Note: the PDK is modified. The flow below ran on IHP SG13G2 with a modified .lib file, in which the cells' delays, pin capacitances and power were randomly rescaled. The results are therefore not those of the original IHP SG13G2. The other PDK files (.lef, .gds, wire RC) are unchanged.

[config.mk]
export PLATFORM = ihp-sg13g2
export DESIGN_NAME = branch_resolve_ctrl
export DESIGN_NICKNAME = d
export VERILOG_FILES = /design/src/rtl/branch_resolve_ctrl_pkg.sv /design/src/rtl/cdb_out_buf.sv /design/src/rtl/branch_resolve_ctrl.sv
export SDC_FILE = /design/constraint.sdc
export NUM_CORES = 1
export LEC_CHECK = 0
export BUFFER_PORTS_ARGS = -buffer_cell sg13g2_buf_4
export CORE_UTILIZATION = 51
export DETAILED_ROUTE_END_ITERATION = 16
export GPL_TIMING_DRIVEN = 1
export LIB_FILES = /design/modified/sg13g2_stdcell_typ_1p20V_25C.lib
export PLACE_DENSITY_LB_ADDON = 0.1
export SLEW_MARGIN = 20
export SYNTH_ARGS = -nofsm -noshare
export SYNTH_HDL_FRONTEND = slang
export SYNTH_HIERARCHICAL = 1
export SYNTH_SLANG_ARGS = --single-unit
[constraint.sdc]
create_clock -name clk -period 2.1 [get_ports clk]
set_input_delay 0.42 -clock clk [delete_from_list [all_inputs] [get_ports clk]]
set_output_delay 0.42 -clock clk [all_outputs]
set_load 0.1 [all_outputs]
[src/rtl/branch_resolve_ctrl_pkg.sv]
`default_nettype none
// ============================================================================
//  Module      : branch_resolve_ctrl_pkg
//  Description : Shared widths, FSM encoding and payload structs for the
//                branch resolution controller.
//  Revision    : 1.0 - initial release
// ============================================================================
package branch_resolve_ctrl_pkg;

   localparam int EPOCH_W = 2;
   localparam int ROB_W   = 5;
   localparam int PHYS_W  = 6;

   typedef enum logic [1:0] {
      BRC_IDLE     = 2'd0,
      BRC_FLUSH    = 2'd1,
      BRC_REDIRECT = 2'd2
   } brc_state_t;

   typedef struct packed {
      logic                 uses_rd;
      logic [EPOCH_W-1:0]   epoch;
      logic [ROB_W-1:0]     rob_idx;
      logic [PHYS_W-1:0]    prd;
      logic [31:0]          data;
   } cdb_entry_t;

   typedef struct packed {
      logic [31:0] pc;
      logic        taken;
      logic [31:0] target;
   } bp_update_t;

endpackage
`default_nettype wire

[src/rtl/cdb_out_buf.sv]
`default_nettype none
// ============================================================================
//  Module      : cdb_out_buf
//  Description : Single-entry valid/ready output register. A load in the same
//                cycle as a drain replaces the entry without a bubble.
//  Revision    : 1.0 - initial release
// ============================================================================
module cdb_out_buf
   import branch_resolve_ctrl_pkg::*;
#(
   parameter type T = cdb_entry_t
) (
   input  logic clk,
   input  logic rst,
   input  logic load_valid,
   input  T     load_data,
   input  logic drain_ready,
   output logic buf_valid,
   output T     buf_data
);

   logic r_valid;
   T     r_data;

   always_ff @(posedge clk) begin
      if (rst) begin
         r_valid <= 1'b0;
         r_data  <= '0;
      end else if (load_valid) begin
         r_valid <= 1'b1;
         r_data  <= load_data;
      end else if (drain_ready && r_valid) begin
         r_valid <= 1'b0;
      end
   end

   assign buf_valid = r_valid;
   assign buf_data  = r_data;

endmodule
`default_nettype wire

[src/rtl/branch_resolve_ctrl.sv]
`default_nettype none
// ============================================================================
//  Module      : branch_resolve_ctrl
//  Description : Accepts branch unit results, drops stale-epoch ones, forwards
//                live ones to the CDB and runs flush/redirect on a mispredict.
//  Revision    : 1.0 - initial release
// ============================================================================
module branch_resolve_ctrl
   import branch_resolve_ctrl_pkg::*;
#(
   parameter int FLUSH_CYCLES = 2
) (
   input  logic               clk,
   input  logic               rst,

   input  logic               bru_wb_valid,
   output logic               bru_wb_ready,
   input  logic               bru_wb_uses_rd,
   input  logic [EPOCH_W-1:0] bru_wb_epoch,
   input  logic [ROB_W-1:0]   bru_wb_rob_idx,
   input  logic [PHYS_W-1:0]  bru_wb_prd_new,
   input  logic [31:0]        bru_wb_data,
   input  logic [31:0]        bru_wb_pc,
   input  logic               bru_act_taken,
   input  logic [31:0]        bru_target_pc,
   input  logic               bru_mispredict,
   input  logic [31:0]        bru_redirect_pc,

   output logic               cdb_valid,
   input  logic               cdb_ready,
   output logic               cdb_uses_rd,
   output logic [EPOCH_W-1:0] cdb_epoch,
   output logic [ROB_W-1:0]   cdb_rob_idx,
   output logic [PHYS_W-1:0]  cdb_prd,
   output logic [31:0]        cdb_data,

   output logic               bp_upd_valid,
   output logic [31:0]        bp_upd_pc,
   output logic               bp_upd_taken,
   output logic [31:0]        bp_upd_target,

   output logic               flush_valid,
   output logic [ROB_W-1:0]   flush_rob_idx,
   output logic [EPOCH_W-1:0] cur_epoch,

   output logic               fe_redirect_valid,
   input  logic               fe_redirect_ready,
   output logic [31:0]        fe_redirect_pc
);

   localparam int               c_CNT_W      = (FLUSH_CYCLES > 1) ? $clog2(FLUSH_CYCLES) : 1;
   localparam logic [c_CNT_W-1:0] c_FLUSH_LAST = c_CNT_W'(FLUSH_CYCLES - 1);

   brc_state_t           r_state;
   logic [EPOCH_W-1:0]   r_cur_epoch;
   logic [c_CNT_W-1:0]   r_flush_cnt;
   logic                 r_flush_valid;
   logic [ROB_W-1:0]     r_flush_rob_idx;
   logic                 r_fe_redirect_valid;
   logic [31:0]          r_redirect_pc;
   logic                 r_bp_upd_valid;
   bp_update_t           r_bp_upd;

   logic                 w_wb_ready;
   logic                 w_accept;
   logic                 w_current;
   logic                 w_take;
   logic                 w_mispredict;
   logic                 w_cdb_valid;
   cdb_entry_t           w_cdb_in;
   cdb_entry_t           w_cdb_out;

   // Ready is independent of bru_wb_valid so the producer may use it freely.
   always_comb begin
      w_wb_ready = (r_state == BRC_IDLE) && (!w_cdb_valid || cdb_ready);
   end

   assign w_accept     = bru_wb_valid && w_wb_ready;
   assign w_current    = (bru_wb_epoch == r_cur_epoch);
   assign w_take       = w_accept && w_current;
   assign w_mispredict = w_take && bru_mispredict;

   // The mispredicting branch itself is retained, so it carries the old epoch.
   always_comb begin
      w_cdb_in         = '0;
      w_cdb_in.uses_rd = bru_wb_uses_rd;
      w_cdb_in.epoch   = bru_wb_epoch;
      w_cdb_in.rob_idx = bru_wb_rob_idx;
      w_cdb_in.prd     = bru_wb_prd_new;
      w_cdb_in.data    = bru_wb_data;
   end

   cdb_out_buf #(
      .T (cdb_entry_t)
   ) u_cdb_out_buf (
      .clk         (clk),
      .rst         (rst),
      .load_valid  (w_take),
      .load_data   (w_cdb_in),
      .drain_ready (cdb_ready),
      .buf_valid   (w_cdb_valid),
      .buf_data    (w_cdb_out)
   );

   always_ff @(posedge clk) begin
      if (rst) begin
         r_state             <= BRC_IDLE;
         r_cur_epoch         <= '0;
         r_flush_cnt         <= '0;
         r_flush_valid       <= 1'b0;
         r_flush_rob_idx     <= '0;
         r_fe_redirect_valid <= 1'b0;
         r_redirect_pc       <= '0;
         r_bp_upd_valid      <= 1'b0;
         r_bp_upd            <= '0;
      end else begin
         r_bp_upd_valid <= w_take;
         if (w_take) begin
            r_bp_upd.pc     <= bru_wb_pc;
            r_bp_upd.taken  <= bru_act_taken;
            r_bp_upd.target <= bru_target_pc;
         end

         case (r_state)
            BRC_IDLE: begin
               if (w_mispredict) begin
                  r_cur_epoch     <= r_cur_epoch + EPOCH_W'(1);
                  r_flush_rob_idx <= bru_wb_rob_idx;
                  r_redirect_pc   <= bru_redirect_pc;
                  r_flush_cnt     <= c_FLUSH_LAST;
                  r_flush_valid   <= 1'b1;
                  r_state         <= BRC_FLUSH;
               end
            end
            BRC_FLUSH: begin
               if (r_flush_cnt == '0) begin
                  r_flush_valid       <= 1'b0;
                  r_fe_redirect_valid <= 1'b1;
                  r_state             <= BRC_REDIRECT;
               end else begin
                  r_flush_cnt <= r_flush_cnt - c_CNT_W'(1);
               end
            end
            BRC_REDIRECT: begin
               if (fe_redirect_ready) begin
                  r_fe_redirect_valid <= 1'b0;
                  r_state             <= BRC_IDLE;
               end
            end
            default: begin
               r_flush_valid       <= 1'b0;
               r_fe_redirect_valid <= 1'b0;
               r_state             <= BRC_IDLE;
            end
         endcase
      end
   end

   assign bru_wb_ready      = w_wb_ready;

   assign cdb_valid         = w_cdb_valid;
   assign cdb_uses_rd       = w_cdb_out.uses_rd;
   assign cdb_epoch         = w_cdb_out.epoch;
   assign cdb_rob_idx       = w_cdb_out.rob_idx;
   assign cdb_prd           = w_cdb_out.prd;
   assign cdb_data          = w_cdb_out.data;

   assign bp_upd_valid      = r_bp_upd_valid;
   assign bp_upd_pc         = r_bp_upd.pc;
   assign bp_upd_taken      = r_bp_upd.taken;
   assign bp_upd_target     = r_bp_upd.target;

   assign flush_valid       = r_flush_valid;
   assign flush_rob_idx     = r_flush_rob_idx;
   assign cur_epoch         = r_cur_epoch;

   assign fe_redirect_valid = r_fe_redirect_valid;
   assign fe_redirect_pc    = r_redirect_pc;

endmodule
`default_nettype wire

[ihp-sg13g2_excerpts/config.mk]
# Excerpt of ihp-sg13g2/config.mk
# The design's config.mk overrides what is set with ?=.
export DONT_USE_CELLS += \
sg13g2_lgcp_1 \
sg13g2_sighold \
sg13g2_slgcp_1 \
sg13g2_dfrbp_2
export MIN_ROUTING_LAYER    ?= Metal2
export MAX_ROUTING_LAYER    ?= Metal5
[ihp-sg13g2_excerpts/tech.lef]
# Excerpt of ihp-sg13g2/lef/sg13g2_tech.lef
LAYER Metal1
  TYPE ROUTING ;
  DIRECTION HORIZONTAL ;
  PITCH 0.42 ;
  WIDTH 0.16 ;
END Metal1
LAYER Metal2
  TYPE ROUTING ;
  DIRECTION VERTICAL ;
  PITCH 0.48 ;
  WIDTH 0.20 ;
END Metal2
LAYER Metal3
  TYPE ROUTING ;
  DIRECTION HORIZONTAL ;
  PITCH 0.42 ;
  WIDTH 0.20 ;
END Metal3
LAYER Metal4
  TYPE ROUTING ;
  DIRECTION VERTICAL ;
  PITCH 0.48 ;
  WIDTH 0.20 ;
END Metal4
LAYER Metal5
  TYPE ROUTING ;
  DIRECTION HORIZONTAL ;
  PITCH 0.42 ;
  WIDTH 0.20 ;
END Metal5
# Excerpt of ihp-sg13g2/lef/sg13g2_stdcell.lef
SITE CoreSite
  CLASS CORE ;
  SIZE 0.48 BY 3.78 ;
END CoreSite
[ihp-sg13g2_excerpts/setRC.tcl]
# Excerpt of ihp-sg13g2/setRC.tcl
# kohm/um and pF/um, for estimates until the routed wires are extracted.
set_layer_rc -layer Metal2 -resistance 2.53519E-03 -capacitance 1.69121E-04
set_layer_rc -layer Metal3 -resistance 1.54329E-03 -capacitance 1.82832E-04
set_layer_rc -layer Metal4 -resistance 6.31424E-04 -capacitance 1.66454E-04
set_layer_rc -layer Metal5 -resistance 6.84051E-04 -capacitance 8.57431E-05
set_wire_rc -signal -resistance 2.07259E-03 -capacitance 1.73072E-04
set_wire_rc -clock -resistance 2.48603E-03 -capacitance 1.44812E-04
[ihp-sg13g2_excerpts/modified/cells.lib]
/* modified .lib (not the original values) */
/* Excerpt of the modified library that the flow read. Cells: for some kinds of gate, the type with
   the most instances after synthesis. Some cells of the worst setup path after synthesis are
   included. Delay tables are given for some arcs of that path, cut to the rows and columns near its
   slews and loads. Further tables are examples, with their first few index points only. Other
   cells, attributes and tables are omitted. */
/* /design/modified/sg13g2_stdcell_typ_1p20V_25C.lib (modified) */
library (sg13g2_stdcell_typ_1p20V_25C) {
  delay_model : table_lookup;
  capacitive_load_unit (1,pf);
  leakage_power_unit : "1pW";
  time_unit : "1ns";
  voltage_unit : "1V";
  nom_voltage : 1.2;
  power_lut_template (POWER_7x7ds1) {
    variable_1 : input_transition_time;
    variable_2 : total_output_net_capacitance;
  }
  lu_table_template (TIMING_DELAY_7x7ds1) {
    variable_1 : input_net_transition;
    variable_2 : total_output_net_capacitance;
  }
  power_lut_template (passive_POWER_7x1ds1) {
    variable_1 : input_transition_time;
  }
  cell (sg13g2_a21oi_1) {
    area : 9.072;
    cell_leakage_power : 72.1205;
    pin (Y) {
      direction : "output";
      function : "!((A1*A2)+B1)";
      max_capacitance : 0.3;
    }
    pin (A1) {
      direction : "input";
      capacitance : 0.00349615;
    }
    pin (A2) {
      direction : "input";
      capacitance : 0.00353741;
    }
    pin (B1) {
      direction : "input";
      capacitance : 0.00333882;
    }
  }
  cell (sg13g2_a21oi_2) {
    area : 14.5152;
    pin (Y) {
      direction : "output";
      function : "!((A1*A2)+B1)";
      max_capacitance : 0.6;
      timing () {
        related_pin : "A2";
        timing_sense : negative_unate;
        timing_type : combinational;
        cell_fall (TIMING_DELAY_7x7ds1) {
          index_1 ("0.0966, 0.174, 0.3294");
          index_2 ("0.001, 0.0468");
          values ( \
            "0.104425, 0.266474", \
            "0.131688, 0.315522", \
            "0.169161, 0.396522" \
          );
        }
      }
    }
    pin (A1) {
      direction : "input";
      capacitance : 0.00674313;
    }
    pin (A2) {
      direction : "input";
      capacitance : 0.00705312;
    }
    pin (B1) {
      direction : "input";
      capacitance : 0.00654253;
    }
  }
  cell (sg13g2_and2_1) {
    area : 9.072;
    cell_leakage_power : 140.362;
    pin (X) {
      direction : "output";
      function : "(A*B)";
      max_capacitance : 0.3;
      timing () {
        related_pin : "A";
        timing_sense : positive_unate;
        timing_type : combinational;
        cell_rise (TIMING_DELAY_7x7ds1) {
          index_1 ("0.0186, 0.0966, 0.174");
          index_2 ("0.001, 0.0234");
          values ( \
            "0.0888387, 0.18101", \
            "0.131973, 0.225448", \
            "0.160279, 0.254861" \
          );
        }
      }
    }
    pin (A) {
      direction : "input";
      capacitance : 0.00241543;
    }
    pin (B) {
      direction : "input";
      capacitance : 0.00240931;
    }
  }
  cell (sg13g2_buf_1) {
    area : 7.2576;
    cell_leakage_power : 136.793;
    pin (X) {
      direction : "output";
      function : "A";
      max_capacitance : 0.3;
    }
    pin (A) {
      direction : "input";
      capacitance : 0.0027387;
    }
  }
  cell (sg13g2_buf_16) {
    area : 45.36;
    pin (X) {
      direction : "output";
      function : "A";
      max_capacitance : 4.8;
      timing () {
        related_pin : "A";
        timing_sense : positive_unate;
        timing_type : combinational;
        cell_rise (TIMING_DELAY_7x7ds1) {
          index_1 ("0.0186, 0.0966, 0.174");
          index_2 ("0.001, 0.3744");
          values ( \
            "0.0727605, 0.168925", \
            "0.121693, 0.219409", \
            "0.153434, 0.25377" \
          );
        }
      }
    }
    pin (A) {
      direction : "input";
      capacitance : 0.0206304;
    }
  }
  cell (sg13g2_dfrbpq_1) {
    area : 48.9888;
    cell_leakage_power : 597.304;
    pin (Q) {
      direction : "output";
      function : "IQ";
      max_capacitance : 0.3;
      timing () {
        related_pin : "CLK";
        timing_sense : non_unate;
        timing_type : rising_edge;
        cell_rise (TIMING_DELAY_7x7ds1) {
          index_1 ("0.0186, 0.0966");
          index_2 ("0.108, 0.18, 0.3");
          values ( \
            "0.625109, 0.897982, 1.35256", \
            "0.677146, 0.950192, 1.40566" \
          );
        }
      }
    }
    pin (CLK) {
      direction : "input";
      capacitance : 0.00224344;
      internal_power () {
        rise_power (passive_POWER_7x1ds1) {
          index_1 ("0.0186, 0.0966, 0.174");
          values ( \
            "0.00607574, 0.00586328, 0.00587779" \
          );
        }
      }
    }
    pin (D) {
      direction : "input";
      capacitance : 0.00114989;
    }
    pin (RESET_B) {
      direction : "input";
      capacitance : 0.00412019;
    }
    ff (IQ,IQN) {
      clear : "RESET_B'";
      clocked_on : "CLK";
      next_state : "D";
    }
  }
  cell (sg13g2_inv_1) {
    area : 5.4432;
    cell_leakage_power : 57.3329;
    pin (Y) {
      direction : "output";
      function : "!(A)";
      max_capacitance : 0.3;
      timing () {
        related_pin : "A";
        timing_sense : negative_unate;
        timing_type : combinational;
        cell_rise (TIMING_DELAY_7x7ds1) {
          index_1 ("0.0186, 0.0966");
          index_2 ("0.001, 0.0234");
          values ( \
            "0.01748, 0.0721624", \
            "0.0338584, 0.108272" \
          );
        }
      }
    }
    pin (A) {
      direction : "input";
      capacitance : 0.00306817;
    }
  }
  cell (sg13g2_mux2_1) {
    area : 18.144;
    cell_leakage_power : 182.291;
    pin (X) {
      direction : "output";
      function : "(!S*A0)+(S*A1)";
      max_capacitance : 0.3;
      timing () {
        related_pin : "A0";
        timing_sense : positive_unate;
        timing_type : combinational;
        cell_rise (TIMING_DELAY_7x7ds1) {
          index_1 ("0.0186, 0.0966, 0.174");
          index_2 ("0.001, 0.0234, 0.039");
          values ( \
            "0.105757, 0.200291, 0.259712", \
            "0.153296, 0.248276, 0.307826", \
            "0.185647, 0.281822, 0.341564" \
          );
        }
      }
      internal_power () {
        related_pin : "S";
        rise_power (POWER_7x7ds1) {
          index_1 ("0.0186, 0.0966, 0.174");
          index_2 ("0.001, 0.0234, 0.039");
          values ( \
            "0.0058999, 0.00614729, 0.00616517", \
            "0.00584053, 0.00607537, 0.00611333", \
            "0.00582025, 0.00600907, 0.00604911" \
          );
        }
      }
    }
    pin (A0) {
      direction : "input";
      capacitance : 0.00233566;
    }
    pin (A1) {
      direction : "input";
      capacitance : 0.00242307;
    }
    pin (S) {
      direction : "input";
      capacitance : 0.00424226;
    }
  }
  cell (sg13g2_nand2_1) {
    area : 7.2576;
    cell_leakage_power : 58.4968;
    pin (Y) {
      direction : "output";
      function : "!(A*B)";
      max_capacitance : 0.3;
    }
    pin (A) {
      direction : "input";
      capacitance : 0.00352083;
    }
    pin (B) {
      direction : "input";
      capacitance : 0.00363331;
    }
  }
  cell (sg13g2_nand3_1) {
    area : 9.072;
    pin (Y) {
      direction : "output";
      function : "!(A*B*C)";
      max_capacitance : 0.3;
      timing () {
        related_pin : "A";
        timing_sense : negative_unate;
        timing_type : combinational;
        cell_fall (TIMING_DELAY_7x7ds1) {
          index_1 ("0.174, 0.3294");
          index_2 ("0.001, 0.0234, 0.039");
          values ( \
            "0.0779262, 0.229619, 0.316474", \
            "0.0984129, 0.283198, 0.378673" \
          );
        }
      }
    }
    pin (A) {
      direction : "input";
      capacitance : 0.00351332;
    }
    pin (B) {
      direction : "input";
      capacitance : 0.00367158;
    }
    pin (C) {
      direction : "input";
      capacitance : 0.00363459;
    }
  }
  cell (sg13g2_nor2_2) {
    area : 10.8864;
    pin (Y) {
      direction : "output";
      function : "!(A+B)";
      max_capacitance : 0.3;
      timing () {
        related_pin : "B";
        timing_sense : negative_unate;
        timing_type : combinational;
        cell_rise (TIMING_DELAY_7x7ds1) {
          index_1 ("0.0966, 0.174");
          index_2 ("0.0234, 0.039, 0.0648, 0.108");
          values ( \
            "0.130577, 0.176326, 0.25013, 0.372804", \
            "0.158381, 0.208176, 0.284013, 0.407058" \
          );
        }
      }
    }
    pin (A) {
      direction : "input";
      capacitance : 0.00673185;
    }
    pin (B) {
      direction : "input";
      capacitance : 0.00650101;
    }
  }
  cell (sg13g2_nor2b_1) {
    area : 9.072;
    cell_leakage_power : 132.863;
    pin (Y) {
      direction : "output";
      function : "!(A+!B_N)";
      max_capacitance : 0.3;
      internal_power () {
        related_pin : "B_N";
        rise_power (POWER_7x7ds1) {
          index_1 ("0.0186, 0.0966, 0.174");
          index_2 ("0.001, 0.0234, 0.039");
          values ( \
            "0.00240121, 0.00249326, 0.00248669", \
            "0.00234638, 0.0024642, 0.00251576", \
            "0.00232803, 0.00243625, 0.00244" \
          );
        }
      }
    }
    pin (A) {
      direction : "input";
      capacitance : 0.00339124;
    }
    pin (B_N) {
      direction : "input";
      capacitance : 0.00262848;
    }
  }
  cell (sg13g2_o21ai_1) {
    area : 9.072;
    cell_leakage_power : 110.177;
    pin (Y) {
      direction : "output";
      function : "!((A1+A2)*B1)";
      max_capacitance : 0.3;
      timing () {
        related_pin : "A1";
        timing_sense : negative_unate;
        timing_type : combinational;
        cell_rise (TIMING_DELAY_7x7ds1) {
          index_1 ("0.0186, 0.0966, 0.174");
          index_2 ("0.001, 0.0234, 0.039");
          values ( \
            "0.0675099, 0.225863, 0.334294", \
            "0.0963018, 0.258592, 0.367309", \
            "0.115023, 0.286603, 0.395717" \
          );
        }
      }
    }
    pin (A1) {
      direction : "input";
      capacitance : 0.00387728;
    }
    pin (A2) {
      direction : "input";
      capacitance : 0.00384169;
    }
    pin (B1) {
      direction : "input";
      capacitance : 0.00369107;
    }
  }
  cell (sg13g2_or4_1) {
    area : 14.5152;
    cell_leakage_power : 111.698;
    pin (X) {
      direction : "output";
      function : "(A+B+C+D)";
      max_capacitance : 0.3;
      timing () {
        related_pin : "A";
        timing_sense : positive_unate;
        timing_type : combinational;
        cell_rise (TIMING_DELAY_7x7ds1) {
          index_1 ("0.0186, 0.0966, 0.174");
          index_2 ("0.001, 0.0234");
          values ( \
            "0.06755, 0.137191", \
            "0.11063, 0.180118", \
            "0.140399, 0.211122" \
          );
        }
      }
    }
    pin (A) {
      direction : "input";
      capacitance : 0.00292427;
    }
    pin (B) {
      direction : "input";
      capacitance : 0.00282178;
    }
    pin (C) {
      direction : "input";
      capacitance : 0.00278476;
    }
    pin (D) {
      direction : "input";
      capacitance : 0.00269199;
    }
  }
  cell (sg13g2_tiehi) {
    area : 7.2576;
    cell_leakage_power : 70.8406;
    pin (L_HI) {
      direction : "output";
      function : "1";
    }
  }
  cell (sg13g2_xnor2_1) {
    area : 14.5152;
    cell_leakage_power : 118.808;
    pin (Y) {
      direction : "output";
      function : "!(A^B)";
      max_capacitance : 0.3;
      timing () {
        related_pin : "A";
        timing_sense : non_unate;
        timing_type : combinational;
        cell_rise (TIMING_DELAY_7x7ds1) {
          index_1 ("0.6408, 1.263");
          index_2 ("0.001, 0.0234");
          values ( \
            "0.158208, 0.393218", \
            "0.195399, 0.51182" \
          );
        }
      }
    }
    pin (A) {
      direction : "input";
      capacitance : 0.00449743;
    }
    pin (B) {
      direction : "input";
      capacitance : 0.00407065;
    }
  }
}
(results with the modified .lib)
# Cells and area after synthesis, for the excerpt's cell types
# synth_cell_usage
cell,n,area_um2
dfrbpq_1,157,7691.2
nor2b_1,132,1197.5
a21oi_1,66,598.8
mux2_1,63,1143.1
nand2_1,52,377.4
o21ai_1,40,362.9
nand3_1,38,344.7
buf_1,27,196.0
a21oi_2,23,333.8
buf_16,9,408.2
inv_1,3,16.3
xnor2_1,2,29.0
and2_1,2,18.1
tiehi,2,14.5
or4_1,1,14.5
nor2_2,1,10.9
other types (13),85,979.8
total,703,13736.8

# Cell delays on the worst setup path before layout
# Ideal clock, no wire load.
# synth_launch
kind,register -> register
launch_clk_at_ns,0.0000
# synth_arcs
cell,arc,edge_in_out,in_slew_ns,fanout,output_load_pF,cell_delay_ns,out_arrival_ns
dfrbpq_1,CLK to Q,rise to rise,0.0000,5,0.1146,0.6377,0.6377
xnor2_1,A to Y,rise to rise,0.6423,3,0.0098,0.2506,0.8884
nand3_1,A to Y,rise to fall,0.1931,4,0.0161,0.1855,1.0738
nor2_2,B to Y,fall to rise,0.1600,3,0.0420,0.2113,1.2852
buf_8,A to X,rise to rise,0.1975,12,0.0660,0.1955,1.4807
buf_16,A to X,rise to rise,0.0682,10,0.1134,0.1332,1.6138
buf_16,A to X,rise to rise,0.0567,10,0.0277,0.1036,1.7174
nand2b_1,A_N to Y,rise to rise,0.0295,1,0.0072,0.0680,1.7855
a21oi_2,A2 to Y,rise to fall,0.1023,1,0.0012,0.1070,1.8925
# synth_capture
t_arrival_ns,1.8925
required_time_ns,1.9215
setup_slack_ns,0.0290

(results with the modified .lib)
==> results.py <==
metrics = {
    "global_routing": {
        "grt_start_max_net_pins": 17,
        "grt_pass1_wl_um": 46970,
        "grt-ovfl-total": 0,
        "grt_antenna_before_repair": 0,
        "grt_pass1_vias": 6696,
        "grt_use_total_pct": 10.57,
    },
    "detailed_routing": {
        "drt_iter0_markers": 293,
        "detail-route-antenna-nets": 0,
        "vias_per_cell": 4.997,
        "num_vias": 6291,
        "dr.pass1.iters": 5,
        "finalWirelength_um": 31530,
        "drc": 0,
        "routedWlPerCell_um": 25.05,
    },
    "die": {
        "die_area_mm2": 0.03965,
        "die_w_um": 199.1,
        "io_pins": 304,
        "nWellTaps": 0,
        "die_h_um": 199.1,
        "core_area_mm2": 0.02660,
        "fp-row-count": 43,
        "start_util_pct": 51.63,
    },
    "power_and_ir_drop": {
        "p_sw_mw": 1.645,
        "cellLeakagePower_nw": 655.0,
        "seqPwrFrac_pct": 43.7,
        "p_int_mw": 3.703,
        "finalPower_mw": 5.348,
        "p_per_area_mw_per_mm2": 257.8,
        "vdd_drop_max_mv": 8.725,
        "power_frac_comb_pct": 15.2,
        "pwr-share-clk_pct": 41.1,
        "swShare_pct": 30.75,
    },
    "run": {
        "cap_violations": 0,
    },
    "timing": {
        "fmaxAchievable_mhz": 551.5,
        "setup_tns_ns": 0,
        "min_period_over_period_pct": 86.35,
        "worstMarginPinSlew_ns": 0.3771,
        "fin_ws_ns": 0.2867,
        "drv_slew": 0,
        "hold_ws_ns": 0.1111,
        "period_needed_ns": 1.813,
        "relSlewSlack_pct": 84.96,
        "hold_viol": 0,
        "skew_ns": 0.005009,
        "drv_fanout": 1,
        "rsz0062_at_grt": "no",
        "setup_viol": 0,
    },
    "cells_and_area": {
        "area_growth_pct": 51.01,
        "n_fill_cell": 1097,
        "antenna_cells": 0,
        "layout-drive-gt1-share_pct": 32.25,
        "multi_input_area_mm2": 0.005039,
        "final_util_pct": 77.97,
        "final_nets": 1407,
        "ff_latch_area_mm2": 0.007691,
    },
    "worst_setup_path": {
        "critPathRequiredTime_ns": 1.68,
        "slowest_delay_ns": 0.28,
        "path_max_fanout": 4,
        "criticalPathCategory": "register to primary output",
        "crit_buf_inv": 1,
        "cp_top_family": "simple AND/OR/NAND/NOR gates",
        "cp.arrival_ns": 1.39,
        "ff2ff_setup_slack_ns": 0.32,
        "worst_setup_path_start_kind": "register",
        "path_cells": "nor2_1 -> and2_1 -> buf_4",
        "critPathLaunch": "r_state[0]",
        "regToRegStartpoint": "cur_epoch[1]",
        "slowest_stage": "dfrbpq_1",
        "end_kind": "primary output",
    },
    "run_status": {
        "violations": "fanout limit",
        "outcome": "complete, but fails checks",
    },
    "cts": {
        "clkSinkCount": 157,
        "cts.path.max_buffers": 3,
        "h-tree-depth": 5,
        "ctsHoldBuffers": 0,
        "post_cts_resized": 0,
        "clk_pin_slew_worst_paths_ns": 0.03,
        "root_buffer": "buf_8",
        "cts_inserted_buffers": 49,
        "cts_setup_buffers": 0,
        "clkLatencyLatePin_ns": 0.54,
        "cts_tree": "done",
    },
    "logic_synthesis": {
        "yosysTopAreaCell": "dfrbpq_1",
        "yosys_warnings": 4,
        "synth_most_common_cell": "dfrbpq_1",
        "synth_seq_cells": 157,
        "syn_avg_cell_area_um2": 19.54,
        "netlist_instances": 703,
        "synth_seq_area_share_pct": 55.99,
        "synthTopCellsByCount": "dfrbpq_1, nor2b_1, a21oi_1, mux2_1, nand2_1",
        "netlist_area_mm2": 0.01374,
        "ys.flop_type": "dfrbpq_1",
        "synth.distinct_cells": 29,
        "synth_top_area_share_pct": 55.99,
        "ys_top_cells_by_area": "dfrbpq_1, nor2b_1, mux2_1",
    },
    "placed_design": {
        "dpl.hpwl_um": 25840,
        "gp_congestion": 0.5744,
        "dp_slack_ns": 0.1895,
        "io_buffers": 303,
    },
    "min_path": {
        "min_from": "bru_wb_data[4]",
        "min_path_type": "primary input to register",
    },
}
## registers in the layout, indices dropped and copies added (netlist names)
signal	flops
u_cdb_out_buf/buf_data	46
bp_upd_pc	32
bp_upd_target	32
fe_redirect_pc	32
flush_rob_idx	5
cur_epoch	2
r_state	2
bp_upd_taken	1
bp_upd_valid	1
fe_redirect_valid	1
flush_valid	1
r_flush_cnt	1
u_cdb_out_buf/buf_valid	1
## metal layers
layer	global-route usage [%]	wire length [um]	part of all wire, %	vias to the layer above
Metal1	-	-	-	3429
Metal2	26.57	16920	54	2770
Metal3	16.64	13830	44	90
Metal4	0.1007	773	2.5	2
Metal5	0	1	0.0032	-
## cell families after synthesis
group                  count (synthesis)  synth area share (%)
AND/OR/NAND/NOR                      284                 18.32
flip-flops                           157                 55.99
AO/OA/AOI/OAI                        130                 9.536
multiplexers                          65                 8.612
buffers and inverters                 63                 7.225
XOR/XNOR                               2                0.2113
other                                  2                0.1057
## layout by cell type (no fill, tap or decap)
master,synthesis,layout
buf_4,7,304
dfrbpq_1,157,157
tiehi,2,157
nor2b_1,132,132
buf_1,27,85
a21oi_1,66,66
mux2_1,63,63
nand2_1,52,52
nand2b_1,46,46
buf_8,8,41
o21ai_1,40,40
nand3_1,38,38
a21oi_2,23,23
buf_16,9,16
buf_2,9,15
inv_1,3,3
nand2b_2,3,3
xnor2_1,2,2
nor2_1,2,2
and2_1,2,2
mux2_2,2,2
nand4_1,2,2
nor3_1,2,2
nor2_2,1,1
and4_1,1,1
or4_1,1,1
nand2_2,1,1
a221oi_1,1,1
nand3b_1,1,1
## path summary, 6_finish.rpt
kind,end,depth (start not counted)
max,bru_wb_ready,3
min,u_cdb_out_buf/buf_data[4],3
max reg2reg,u_cdb_out_buf/buf_data[24],8
min reg2reg,u_cdb_out_buf/buf_data[5],2
## cell type report
cell class | instances | share of cell area [%]
flip-flops and latches | 157 | 37.08
repair buffers | 409 | 25.71
multi-input cells | 481 | 24.29
clock buffers | 52 | 7.356
tie cells | 157 | 5.493
inverters | 3 | 0.07872
## power groups by stage
stage	registers [mW]	logic (mW)	clock network, mW
after global routing	2.34	0.868	2.37
after global placement	2.36	0.801	0
after detailed placement	2.36	0.809	0
after CTS	2.34	0.813	2.23
after floorplan	2.67	0.258	0
final	2.34	0.814	2.20
## stage by stage
stage,cells,cell area (um2)
final,1259,20740
after global routing,1259,20740
after CTS,1259,20740
after detailed placement,1207,19220
after global placement,1205,19200
after floorplan,858,14860
## worst reg2reg max path, stage by stage (launching register included)
cell	delay [ns]
dfrbpq_1	0.31
xnor2_1	0.21
nand2_1	0.12
nor2_2	0.14
buf_8	0.15
buf_4	0.14
buf_1	0.23
nand2_1	0.13
a21oi_2	0.14
(Power assumes the default switching activity.)
